$ cat src/rtl/multdiv_ctrl_if.sv
// Issue, datapath-control and writeback bundle between the execute
// stage and the iterative multiply/divide sequencer.
interface multdiv_ctrl_if;
  logic        issue_valid;
  logic [4:0]  opcode;
  logic [4:0]  alu_op;
  logic [4:0]  rd_in;
  logic [31:0] operand_b;
  logic        flush;
  logic        dp_load;
  logic        dp_step;
  logic        dp_mode;
  logic [31:0] dp_result;
  logic        dp_ovf;
  logic        stall;
  logic        busy;
  logic        wb_valid;
  logic [4:0]  wb_rd;
  logic [31:0] wb_data;
  logic        exc_valid;

  modport master (
    output issue_valid, opcode, alu_op, rd_in, operand_b, flush,
    output dp_result, dp_ovf,
    input  dp_load, dp_step, dp_mode, stall, busy,
    input  wb_valid, wb_rd, wb_data, exc_valid
  );

  modport slave (
    input  issue_valid, opcode, alu_op, rd_in, operand_b, flush,
    input  dp_result, dp_ovf,
    output dp_load, dp_step, dp_mode, stall, busy,
    output wb_valid, wb_rd, wb_data, exc_valid
  );
endinterface

$ cat src/rtl/multdiv_ctrl.sv
// Sequencer for the shared iterative mul/div datapath: stalls the pipe,
// strobes load/step for STEPS cycles, then issues a single writeback.
module multdiv_ctrl #(
  parameter int STEPS = 32,
  parameter int CNT_W = 6
) (
  input logic           clock,
  input logic           reset,
  multdiv_ctrl_if.slave m
);
  typedef enum logic [1:0] {IDLE, LOAD, RUN, DONE} state_t;

  localparam logic [4:0] RSTATUS = 5'd30;
  localparam logic [2:0] EXC_OVF = 3'd4;
  localparam logic [2:0] EXC_DZ  = 3'd5;

  state_t           state, state_nx;
  logic [CNT_W-1:0] cnt, cnt_nx;
  logic             mode_q, mode_nx;
  logic [4:0]       rd_q, rd_nx;
  logic [2:0]       exc_q, exc_nx;
  logic [2:0]       code;
  logic             is_mul, is_div, accept, last;

  assign is_mul = (m.opcode == 5'b00000) && (m.alu_op == 5'b00110);
  assign is_div = (m.opcode == 5'b00000) && (m.alu_op == 5'b00111);
  // reset gates accept so that stall cannot rise while held in reset
  assign accept = m.issue_valid && (is_mul || is_div) && !m.flush && !reset;
  assign last   = (cnt == CNT_W'(STEPS - 1));

  // overflow is only known once the datapath finishes, so fold it in here
  assign code = (exc_q != 3'd0) ? exc_q :
                (!mode_q && m.dp_ovf) ? EXC_OVF : 3'd0;

  // state, step counter and latched instruction fields
  always_ff @(posedge clock or posedge reset) begin
    if (reset) begin
      state  <= IDLE;
      cnt    <= '0;
      mode_q <= 1'b0;
      rd_q   <= 5'd0;
      exc_q  <= 3'd0;
    end else begin
      state  <= state_nx;
      cnt    <= cnt_nx;
      mode_q <= mode_nx;
      rd_q   <= rd_nx;
      exc_q  <= exc_nx;
    end
  end

  // next-state and strobe/writeback decode
  always_comb begin
    state_nx    = state;
    cnt_nx      = cnt;
    mode_nx     = mode_q;
    rd_nx       = rd_q;
    exc_nx      = exc_q;
    m.dp_load   = 1'b0;
    m.dp_step   = 1'b0;
    m.dp_mode   = 1'b0;
    m.stall     = 1'b0;
    m.busy      = (state != IDLE);
    m.wb_valid  = 1'b0;
    m.exc_valid = 1'b0;
    m.wb_rd     = 5'd0;
    m.wb_data   = 32'd0;
    unique case (state)
      IDLE: begin
        if (accept) begin
          m.stall = 1'b1;
          rd_nx   = m.rd_in;
          mode_nx = is_div;
          if (is_div && (m.operand_b == 32'd0)) begin
            exc_nx   = EXC_DZ;
            state_nx = DONE;
          end else begin
            exc_nx   = 3'd0;
            state_nx = LOAD;
          end
        end
      end
      LOAD: begin
        m.dp_load = 1'b1;
        m.dp_mode = mode_q;
        m.stall   = 1'b1;
        cnt_nx    = '0;
        state_nx  = RUN;
      end
      RUN: begin
        m.dp_step = 1'b1;
        m.dp_mode = mode_q;
        m.stall   = 1'b1;
        cnt_nx    = cnt + CNT_W'(1);
        if (last) state_nx = DONE;
      end
      DONE: begin
        m.dp_mode = mode_q;
        if (code != 3'd0) begin
          m.wb_valid  = 1'b1;
          m.exc_valid = 1'b1;
          m.wb_rd     = RSTATUS;
          m.wb_data   = {29'd0, code};
        end else if (rd_q != 5'd0) begin
          m.wb_valid = 1'b1;
          m.wb_rd    = rd_q;
          m.wb_data  = m.dp_result;
        end
        state_nx = IDLE;
        cnt_nx   = '0;
        mode_nx  = 1'b0;
        rd_nx    = 5'd0;
        exc_nx   = 3'd0;
      end
      default: state_nx = IDLE;
    endcase
    // flush aborts from any state and kills this cycle's strobes
    if (m.flush) begin
      state_nx    = IDLE;
      cnt_nx      = '0;
      mode_nx     = 1'b0;
      rd_nx       = 5'd0;
      exc_nx      = 3'd0;
      m.dp_load   = 1'b0;
      m.dp_step   = 1'b0;
      m.wb_valid  = 1'b0;
      m.exc_valid = 1'b0;
      m.wb_rd     = 5'd0;
      m.wb_data   = 32'd0;
    end
  end
endmodule

$ cat src/flat_wrapper.sv
// flat-port wrapper written by rule: the top's interface ports become plain ports
module multdiv_ctrl_flat 
#(
  parameter int STEPS = 32,
  parameter int CNT_W = 6
)
  (clock, reset, m_issue_valid, m_opcode, m_alu_op, m_rd_in, m_operand_b, m_flush, m_dp_result, m_dp_ovf, m_dp_load, m_dp_step, m_dp_mode, m_stall, m_busy, m_wb_valid, m_wb_rd, m_wb_data, m_exc_valid);
  multdiv_ctrl_if m_i ();
  input logic clock;
  input logic reset;
  input wire logic [$bits(m_i.issue_valid)-1:0] m_issue_valid;
  input wire logic [$bits(m_i.opcode)-1:0] m_opcode;
  input wire logic [$bits(m_i.alu_op)-1:0] m_alu_op;
  input wire logic [$bits(m_i.rd_in)-1:0] m_rd_in;
  input wire logic [$bits(m_i.operand_b)-1:0] m_operand_b;
  input wire logic [$bits(m_i.flush)-1:0] m_flush;
  input wire logic [$bits(m_i.dp_result)-1:0] m_dp_result;
  input wire logic [$bits(m_i.dp_ovf)-1:0] m_dp_ovf;
  output wire logic [$bits(m_i.dp_load)-1:0] m_dp_load;
  output wire logic [$bits(m_i.dp_step)-1:0] m_dp_step;
  output wire logic [$bits(m_i.dp_mode)-1:0] m_dp_mode;
  output wire logic [$bits(m_i.stall)-1:0] m_stall;
  output wire logic [$bits(m_i.busy)-1:0] m_busy;
  output wire logic [$bits(m_i.wb_valid)-1:0] m_wb_valid;
  output wire logic [$bits(m_i.wb_rd)-1:0] m_wb_rd;
  output wire logic [$bits(m_i.wb_data)-1:0] m_wb_data;
  output wire logic [$bits(m_i.exc_valid)-1:0] m_exc_valid;
  assign m_i.issue_valid = m_issue_valid;
  assign m_i.opcode = m_opcode;
  assign m_i.alu_op = m_alu_op;
  assign m_i.rd_in = m_rd_in;
  assign m_i.operand_b = m_operand_b;
  assign m_i.flush = m_flush;
  assign m_i.dp_result = m_dp_result;
  assign m_i.dp_ovf = m_dp_ovf;
  assign m_dp_load = m_i.dp_load;
  assign m_dp_step = m_i.dp_step;
  assign m_dp_mode = m_i.dp_mode;
  assign m_stall = m_i.stall;
  assign m_busy = m_i.busy;
  assign m_wb_valid = m_i.wb_valid;
  assign m_wb_rd = m_i.wb_rd;
  assign m_wb_data = m_i.wb_data;
  assign m_exc_valid = m_i.exc_valid;
  multdiv_ctrl #(.STEPS(STEPS), .CNT_W(CNT_W)) u_core (.clock(clock), .reset(reset), .m(m_i));
endmodule
$ cat config.mk
export PLATFORM = asap7
export DESIGN_NAME = multdiv_ctrl_flat
export DESIGN_NICKNAME = d
export VERILOG_FILES = /design/src/rtl/multdiv_ctrl_if.sv /design/src/rtl/multdiv_ctrl.sv /design/src/flat_wrapper.sv
export SDC_FILE = /design/constraint.sdc
export NUM_CORES = 1
export LEC_CHECK = 0
export BUFFER_PORTS_ARGS = -buffer_cell BUFx3_ASAP7_75t_R
export CORE_MARGIN = 1
export CORE_UTILIZATION = 30
export CORNER = TC
export DETAILED_ROUTE_END_ITERATION = 8
export PLACE_DENSITY = 0.63
export SKIP_CTS_REPAIR_TIMING = 1
export SLEW_MARGIN = 20
export SYNTH_ARGS = -nofsm -noshare
export SYNTH_HDL_FRONTEND = slang
export SYNTH_SLANG_ARGS = --single-unit
$ cat constraint.sdc
# times in ps, capacitances in fF
create_clock -name clock -period 545 [get_ports clock]
set_clock_uncertainty 15 [all_clocks]
set_input_delay 109 -clock clock [delete_from_list [all_inputs] [get_ports clock]]
set_output_delay 109 -clock clock [all_outputs]
set_load 0.5 [all_outputs]
==> results of run 1 <==
-- per-layer routing --
metal	vias up	wire, um	share of wire [%]	track usage [%]
M7	-	0	0	0
M2	968	254	44	17.67
M6	0	0	0	0
M5	0	19	3.3	2.551
M4	20	96	16	4.513
M3	179	211	36	11.00
M1	801	-	-	-
-- layout by cell type (no fill, tap or decap) --
cell         count
NOR2x2           1
OAI21x1          8
AND2x4           1
XOR2x2           1
BUFx3          130
NAND3x1          1
AOI21x1          7
NOR2x1           5
AND4x1           1
OR5x1            4
AO21x2           1
OA211x2          1
NAND2x1          6
NAND2x2          1
TIEHIx1         15
BUFx2            4
AO21x1           2
AND2x2           2
AO33x2           1
DFFASRHQNx1     15
OR3x1           14
OR2x2            3
INVx1           17
AND3x1          39
AND5x1           1
OR4x1            9
-- layout make-up --
cell class,instances,area [um2]
Inverter,17,0.7436
Fill cell,340,27.31
Sequential cell,15,5.686
Tap cell,56,1.633
Timing Repair Buffer,130,11.37
Clock buffer,4,0.2916
Tie cell,15,0.6561
Multi-Input combinational cell,109,10.69
-- cells by family after synthesis --
kind of cell	Yosys count	synth area share, %
and+or+nand+nor	88	45.64
xor gates and xnor gates	1	0.8885
buffers and inverters	27	9.047
DFF	15	31.50
other	1	0.2423
AOI/OAI and AO/OA	20	12.68
-- metrics by stage --
stage	utilization, %	instance area, um2	total power (W)	cells
final	53.22	31.07	0.00006578	346
after global routing	53.22	31.07	0.00006789	346
after CTS	53.22	31.07	0.00006556	346
after detailed placement	52.72	30.78	0.00004843	342
after global placement	52.72	30.78	0.00004826	342
after floorplan	-	18.66	0.00003225	166
-- power groups by stage --
stage                     combinational (W)  sequential [W]  clock (W)
after global placement            0.0000275       0.0000208          0
after CTS                         0.0000277       0.0000202  0.0000177
after global routing              0.0000288       0.0000203  0.0000189
final                             0.0000275       0.0000202  0.0000181
after floorplan                   0.0000119       0.0000204          0
after detailed placement          0.0000276       0.0000208          0
-- worst max-delay path, stage by stage, from the launching register on --
cell and delay, ps:
DFFASRHQNx1 93, OR3x1 65, NOR2x1 21, BUFx3 47, AND3x1 34, BUFx3 18
-- registers in the layout (all words and copies together), names as in the netlist --
register	flops
u_core.cnt	6
u_core.rd_q	5
u_core.state	2
u_core.exc_q	1
u_core.mode_q	1
-- worst paths after layout --
check	slack [ps]	to	cells after the start
hold / removal	44	u_core.rd_q[0]$_DFFE_PP0P_	1
setup / recovery	97	m_wb_data[24]	5
min in group asynchronous	76	u_core.mode_q$_DFFE_PP0P_	2
hold reg to reg	44	u_core.rd_q[0]$_DFFE_PP0P_	1
max in group asynchronous	414	u_core.rd_q[0]$_DFFE_PP0P_	2
setup reg to reg	248	u_core.exc_q[0]$_DFFE_PP0P_	6
==> run summary, run 1 <==
outcome: finished, final reports clean
Die ar.: 95.18 um2
hold slack final: 44.13 ps
Setup CP Type: reg -> out
hold_sp: u_core.rd_q[0]$_DFFE_PP0P_
Die Height: 9.756 um
Std-Cell Rows: 28
DR vias/cell: 5.688
post-route worst setup slack: 97.04 ps
async set or reset register ratio after synthesis: 100.0%
Worst Path Max Fanout: 32
worst-skew pair later-pin latency: 43 ps
clock network power share: 27.5%
Final #Nets: 375
clock buffer depth: 2
clock sinks: 15
number of synthesis warnings: 1
Sw Share: 34.58%
CORE AREA: 58.38 um2
post-DR wirelength/cell: 1.682 um
RSZ-0062 raised after global routing: no
pwr/cell area: 2117 mW/mm2
CP startpoint kind: flop
Lkg Pwr: 30.36 nW
post-synthesis sequential area ratio: 31.50%
largest area contributor in the netlist: DFFASRHQNx1
port bufs: 127
initial drt markers: 110
worst vdd ir: 0.7455 mV
Worst-Margin Slew: 127.5 ps
Syn Std Cell Area: 18.05 um2
top-count cell post-synth: AND3x1
Congestion Overflow GR: 0
GPL Wtd Cong: 0.5816
I/O pin cnt: 128
sw power: 0.00002275 W
Comb power frac: 41.8%
post-route ant nets: 0
Seq pwr share: 30.7%
final setup violating endpoints: 0
Max-Cap Viols: 0
TritonCTS clock tree: done
router iterations before antenna repair: 5
ant diodes: 0
WP data required: 421 ps
Fin Setup TNS: 0 ps
largest net degree at the start of global routing: 33
share of layout cells above drive strength 1: 50.34%
CP Launch Point: u_core.state[0]$_DFFE_PP0P_
Vias: 1968
ys flop type: DFFASRHQNx1
Layout area overhead: 72.13%
Remaining DRCs: 0
cts bufs inserted: 3
dpl ws: 116.5 ps
Synth top area share: 31.50%
min cycle time layout: 448.0 ps
Slew headroom: 60.15%
synth cell count leaders: AND3x1, INVx1, DFFASRHQNx1, OR3x1, OR4x1
Fin. Hold Viols: 0
Die Wd: 9.756 um
Int Pwr: 0.00004300 W
Clock Tree Root: BUFx2
DPL Wire Length: 507.8 um
ranking of synthesized cells by area: DFFASRHQNx1, AND3x1, OR3x1
clock-pin slew on the worst setup and hold paths: 28 ps
first-pass GRT wire length: 900 um
Initial Util: 30.92%
vias in the first global route: 1831
Final Max Slew Viols: 0
Worst EP arrival: 324 ps
Synth Register Bits: 15
worst r2r src: u_core.state[1]$_DFFE_PP0P_
total track usage: 7.201%
Max Fclk: 2232 MHz
fin crit share: 82.19%
syn_area_per_cell: 0.1188 um2
crit end category: primary output
Netlist cell types: 27
Hold Path Class: reg -> reg
Total Wirelength: 582 um
post-synthesis cell count: 152
H-tree depth: 1
No activity file was read; power rests on OpenSTA's default activity.
==> run 2, diff against run 1 <==
Settings changed: PLACE_DENSITY 0.63 to 0.66.
Clock period 545 ps to 380 ps, I/O delays scaled along.
==> run summary, run 2 (synthesized netlist as in run 1, its figures left out) <==
CP Cell Sequence: AND5x1 -> NOR2x1 -> BUFx6f -> AO33x2 -> BUFx3
largest net degree at the start of global routing: 34 (+3.0%)
I/O pin cnt: 128 (unchanged)
Final #Nets: 378 (+0.80%)
clock sinks: 15 (unchanged)
Worst-Margin Slew: 127.9 ps (+0.3794 ps)
Congestion Overflow GR: 0 (unchanged)
Initial Util: 30.92% (unchanged)
WP data required: 289 ps (-132 ps)
DR vias/cell: 5.797 (+1.9%)
Final Max Slew Viols: 0 (unchanged)
Setup CP Type: reg -> out
max reg flops: 6 (unchanged)
Vias: 2023 (+2.8%)
total track usage: 7.532% (+0.33 points)
commonest non-fill, non-tap cells in the layout: BUFx3, AND3x1, INVx1
port bufs: 127 (unchanged)
Worst EP arrival: 273 ps (-51 ps)
Total Wirelength: 588 um (+1.0%)
Die Wd: 9.756 um (unchanged)
Std-Cell Rows: 28 (unchanged)
min cycle time layout: 363.8 ps
CP bufs+invs: 2 (unchanged)
Max-Cap Viols: 0 (unchanged)
Remaining DRCs: 0 (unchanged)
M3 Wirelength: 229 um (+8.5%)
first-pass GRT wire length: 934 um (+3.8%)
share of layout cells above drive strength 1: 50.85% (+0.51 points)
Clock Tree Root: BUFx2
CORE AREA: 58.38 um2 (unchanged)
Fin Setup TNS: 0 ps (unchanged)
H-tree depth: 1 (unchanged)
family with the most delay on the worst path: flip-flops
vias in the first global route: 1873 (+2.3%)
final setup violating endpoints: 0 (unchanged)
Fin. Hold Viols: 0 (unchanged)
Hold Path Class: in -> reg
CP startpoint kind: flop
worst-skew pair later-pin latency: 42 ps (about the same)
router iterations before antenna repair: 4 (-1)
clock-pin slew on the worst setup and hold paths: 25 ps (-2 ps)
Slew headroom: 60.03% (-0.12 points)
cts bufs inserted: 3 (unchanged)
M4 routed WL: 103 um (+7.3%)
FF/Latch Area: 5.686 um2 (unchanged)
fin crit share: 95.74%
slowest stage cell, crit path: DFFASRHQNx1
GPL Wtd Cong: 0.5754 (-1.1%)
wl on M2: 239 um (-5.9%)
Layout area overhead: 73.91%
ant diodes: 0 (unchanged)
post-DR wirelength/cell: 1.685 um (+0.16%)
Multi-input gate area: 10.69 um2 (unchanged)
outcome: finished, final reports clean
hold slack final: 43.24 ps (-0.8940 ps)
Die Height: 9.756 um (unchanged)
largest register by flop count: u_core.cnt
DPL Wire Length: 516.1 um (+1.6%)
crit end category: primary output
Worst Path Max Fanout: 33 (+3.1%)
Die ar.: 95.18 um2 (unchanged)
worst vdd ir: 1.135 mV (+52%)
Worst path max stage delay: 74 ps (-18 ps)
RSZ-0062 raised after global routing: no
post-route ant nets: 0 (unchanged)
commonest non-fill, non-tap cell in the layout: BUFx3
Max Fclk: 2749 MHz
pwr/cell area: 3011 mW/mm2 (+42%)
clock buffer depth: 2 (unchanged)
initial drt markers: 107 (-2.7%)
largest registers: u_core.cnt (6), u_core.rd_q (5), u_core.state (2)
top sig layer: M5
Lkg Pwr: 31.00 nW (+2.1%)
Fillers: 342 (+0.59%)
TritonCTS clock tree: done
-- run 2: metal layers --
| metal | vias up | track usage [%] |
|---|---|---|
| M1 | 807 | - |
| M2 | 1026 | 17.71 |
| M3 | 173 | 12.39 |
| M4 | 17 | 4.850 |
| M5 | 0 | 2.199 |
| M6 | 0 | 0 |
| M7 | - | 0 |
-- run 2: layout make-up --
class	instances	area share, %
timing repair buffer	133	37.25
sequential	15	18.11
inverter	17	2.369
tap	56	5.202
clock buffer	4	0.9289
tie	15	2.090
multi-input combinational	109	34.05
-- run 2: stage by stage --
step                  power, W  area (um2)  std cells  util [%]  setup WS, ps
floorplan           0.00004625       18.66        166         -         69.26
finish              0.00009452       31.39        349     53.77         16.20
CTS                 0.00009496       31.39        349     53.77         15.15
global placement    0.00007011       31.10        345     53.27         46.35
detailed placement  0.00007051       31.10        345     53.27         45.02
global route        0.00009819       31.39        349     53.77         5.755
-- run 2: power by group --
group	internal, W	switching [W]
clock	0.0000107	0.0000143
sequential	0.0000273	0.000000770
combinational	0.0000244	0.0000170
-- run 2: worst register-to-register path: stages, from the launching register on --
cell and delay [ps]:
DFFASRHQNx1 63, BUFx3 36, NOR2x2 29, OR2x2 37, OR4x1 45, OR4x1 44
OAI21x1 15
-- run 2: worst paths after layout --
path / slack (ps) / startpoint / end / depth (start not counted)
setup / recovery: 16 / u_core.rd_q[3]$_DFFE_PP0P_ / m_wb_data[0] / 5
hold / removal: 43 / m_rd_in[4] / u_core.rd_q[4]$_DFFE_PP0P_ / 4
setup reg to reg: 80 / u_core.state[1]$_DFFE_PP0P_ / u_core.exc_q[0]$_DFFE_PP0P_ / 6
hold reg to reg: 44 / u_core.rd_q[0]$_DFFE_PP0P_ / u_core.rd_q[0]$_DFFE_PP0P_ / 1
max in group asynchronous: 280 / reset / u_core.rd_q[2]$_DFFE_PP0P_ / 2
min in group asynchronous: 43 / reset / u_core.state[1]$_DFFE_PP0P_ / 2
==> run 3, diff against run 2 <==
Settings changed: REMOVE_ABC_BUFFERS set to 1.
==> run summary, run 3 (synthesized netlist as in run 1, its figures left out) <==
outcome: finished, final reports clean
Initial Util: 30.92% (unchanged)
cell area after layout: 32.15 um2 (+2.4%)
clock sinks: 15 (unchanged)
Worst Path Max Fanout: 33 (unchanged)
min cycle time layout: 366.9 ps (+3.103 ps)
Die ar.: 95.18 um2 (unchanged)
Comb power frac: 43.6% (-0.2 points)
cts bufs inserted: 3 (unchanged)
CP Cell Sequence: AND5x1 -> NOR2x1 -> BUFx4f -> AO33x2 -> BUFx3
commonest non-fill, non-tap cell in the layout: BUFx3
Layout area overhead: 78.11%
H-tree depth: 1 (unchanged)
CP Launch Point: u_core.rd_q[1]$_DFFE_PP0P_
DPL Wire Length: 492.4 um (-4.6%)
Vias: 2033 (+0.49%)
clock buffer depth: 2 (unchanged)
Fin. Hold Viols: 0 (unchanged)
share of layout cells above drive strength 1: 52.32% (+1.5 points)
Max-Cap Viols: 0 (unchanged)
Max Fclk: 2726 MHz (-0.85%)
ant diodes: 0 (unchanged)
RSZ-0062 raised after global routing: no
largest registers: u_core.cnt (6), u_core.rd_q (5), u_core.state (2)
first-pass GRT wire length: 872 um (-6.6%)
Worst Hold Path Cells: 4 (unchanged)
dpl ws: 44.22 ps (-0.8009 ps)
hold_sp: m_rd_in[4]
hold slack final: 42.15 ps (-1.091 ps)
CP bufs+invs: 2 (unchanged)
fin crit share: 96.55% (+0.82 points)
Slew headroom: 59.87% (-0.17 points)
Cells after DPL: 345 (unchanged)
crit end category: primary output
TritonCTS clock tree: done
WP data required: 289 ps (about the same)
router iterations before antenna repair: 4 (unchanged)
Seq pwr share: 29.7% (about the same)
Sw Share: 33.96% (about the same)
Die Wd: 9.756 um (unchanged)
worst vdd ir: 0.9283 mV (-18%)
Congestion Overflow GR: 0 (unchanged)
Stages on worst setup path: 5 (unchanged)
Worst-Margin Slew: 128.4 ps (+0.5288 ps)
I/O pin cnt: 128 (unchanged)
commonest non-fill, non-tap cells in the layout: BUFx3, AND3x1, INVx1
Hold Path Class: in -> reg
vias in the first global route: 1785 (-4.7%)
Clock Tree Root: BUFx2
final setup violating endpoints: 0 (unchanged)
Lkg Pwr: 32.75 nW (+5.6%)
CORE AREA: 58.38 um2 (unchanged)
slowest stage cell, crit path: DFFASRHQNx1
Setup CP Type: reg -> out
dpl cell area: 31.04 um2 (-0.19%)
Die Height: 9.756 um (unchanged)
CP startpoint kind: flop
Std-Cell Rows: 28 (unchanged)
worst r2r src: u_core.state[1]$_DFFE_PP0P_
max reg flops: 6 (unchanged)
clock network power share: 26.7% (+0.2 points)
total track usage: 6.966% (-0.57 points)
pwr/cell area: 2941 mW/mm2 (-2.3%)
port bufs: 127 (unchanged)
largest net degree at the start of global routing: 34 (unchanged)
post-DR wirelength/cell: 1.589 um (-5.7%)
Worst path max stage delay: 69 ps (-5 ps)
Fin Setup TNS: 0 ps (unchanged)
clock-pin slew on the worst setup and hold paths: 26 ps (about the same)
Final Max Slew Viols: 0 (unchanged)
final non-filler cell total: 358 (+2.6%)
Remaining DRCs: 0 (unchanged)
Total Wirelength: 569 um (-3.2%)
Worst EP arrival: 276 ps (+3 ps)
Int Pwr: 0.00006241 W (about the same)
post-route worst setup slack: 13.10 ps (-3.103 ps)
R2R depth: 6 (unchanged)
worst-skew pair later-pin latency: 43 ps (about the same)
DR vias/cell: 5.679 (-2.0%)
largest register by flop count: u_core.cnt
post-route ant nets: 0 (unchanged)
family with the most delay on the worst path: flip-flops
sw power: 0.00003211 W (+0.10%)
GPL Wtd Cong: 0.5751 (about the same)
flop-to-flop setup slack: 87 ps (+7 ps)
Final #Nets: 387 (+2.4%)
initial drt markers: 124 (+16%)
[run 3: changes by cell type in the layout (fill, tap and decap cells not counted), sizes merged]
| cell | before | now |
|---|---|---|
| BUF | 137 | 146 |
[run 3: power groups by stage]
stage,Combinational [W],Clock (W),Sequential (W)
floorplan,0.0000136,0,0.0000307
global placement,0.0000412,0,0.0000289
detailed placement,0.0000414,0,0.0000289
CTS,0.0000414,0.0000255,0.0000280
global route,0.0000431,0.0000268,0.0000281
finish,0.0000413,0.0000252,0.0000280
[run 3: per-layer routing]
metal	vias up	wire [um]	track usage (%)
M5	0	15	2.243
M3	197	210	10.19
M7	-	0	0
M2	994	240	17.05
M6	0	0	0
M1	825	-	-
M4	17	103	5.188
[run 3: through the flow]
step	util [%]	total power [W]
3_5_place_dp	53.17	0.00007031
6_report	55.07	0.00009455
4_1_cts	53.67	0.00009495
3_3_place_gp	53.17	0.00007011
2_1_floorplan	-	0.00004436
5_1_grt	55.07	0.00009802
[run 3: worst paths after layout]
path / endpoint
max: m_wb_data[0]
min: u_core.rd_q[4]$_DFFE_PP0P_
max reg2reg: u_core.exc_q[0]$_DFFE_PP0P_
min reg2reg: u_core.rd_q[4]$_DFFE_PP0P_
max in group asynchronous: u_core.rd_q[3]$_DFFE_PP0P_
min in group asynchronous: u_core.cnt[5]$_DFFE_PP0P_
[run 3: area by class of cell]
cell class	count	area [um2]
fillers	316	26.23
tie cells	15	0.6561
inverters	17	0.7436
multi-input cells	109	10.69
flip-flops and latches	15	5.686
well taps	56	1.633
clock buffers	4	0.2916
repair buffers	142	12.45
[run 3: worst min-delay path, cell delays in order]
cell and delay (ps):
BUFx3 14, INVx1 6, OR3x1 14, OAI21x1 7
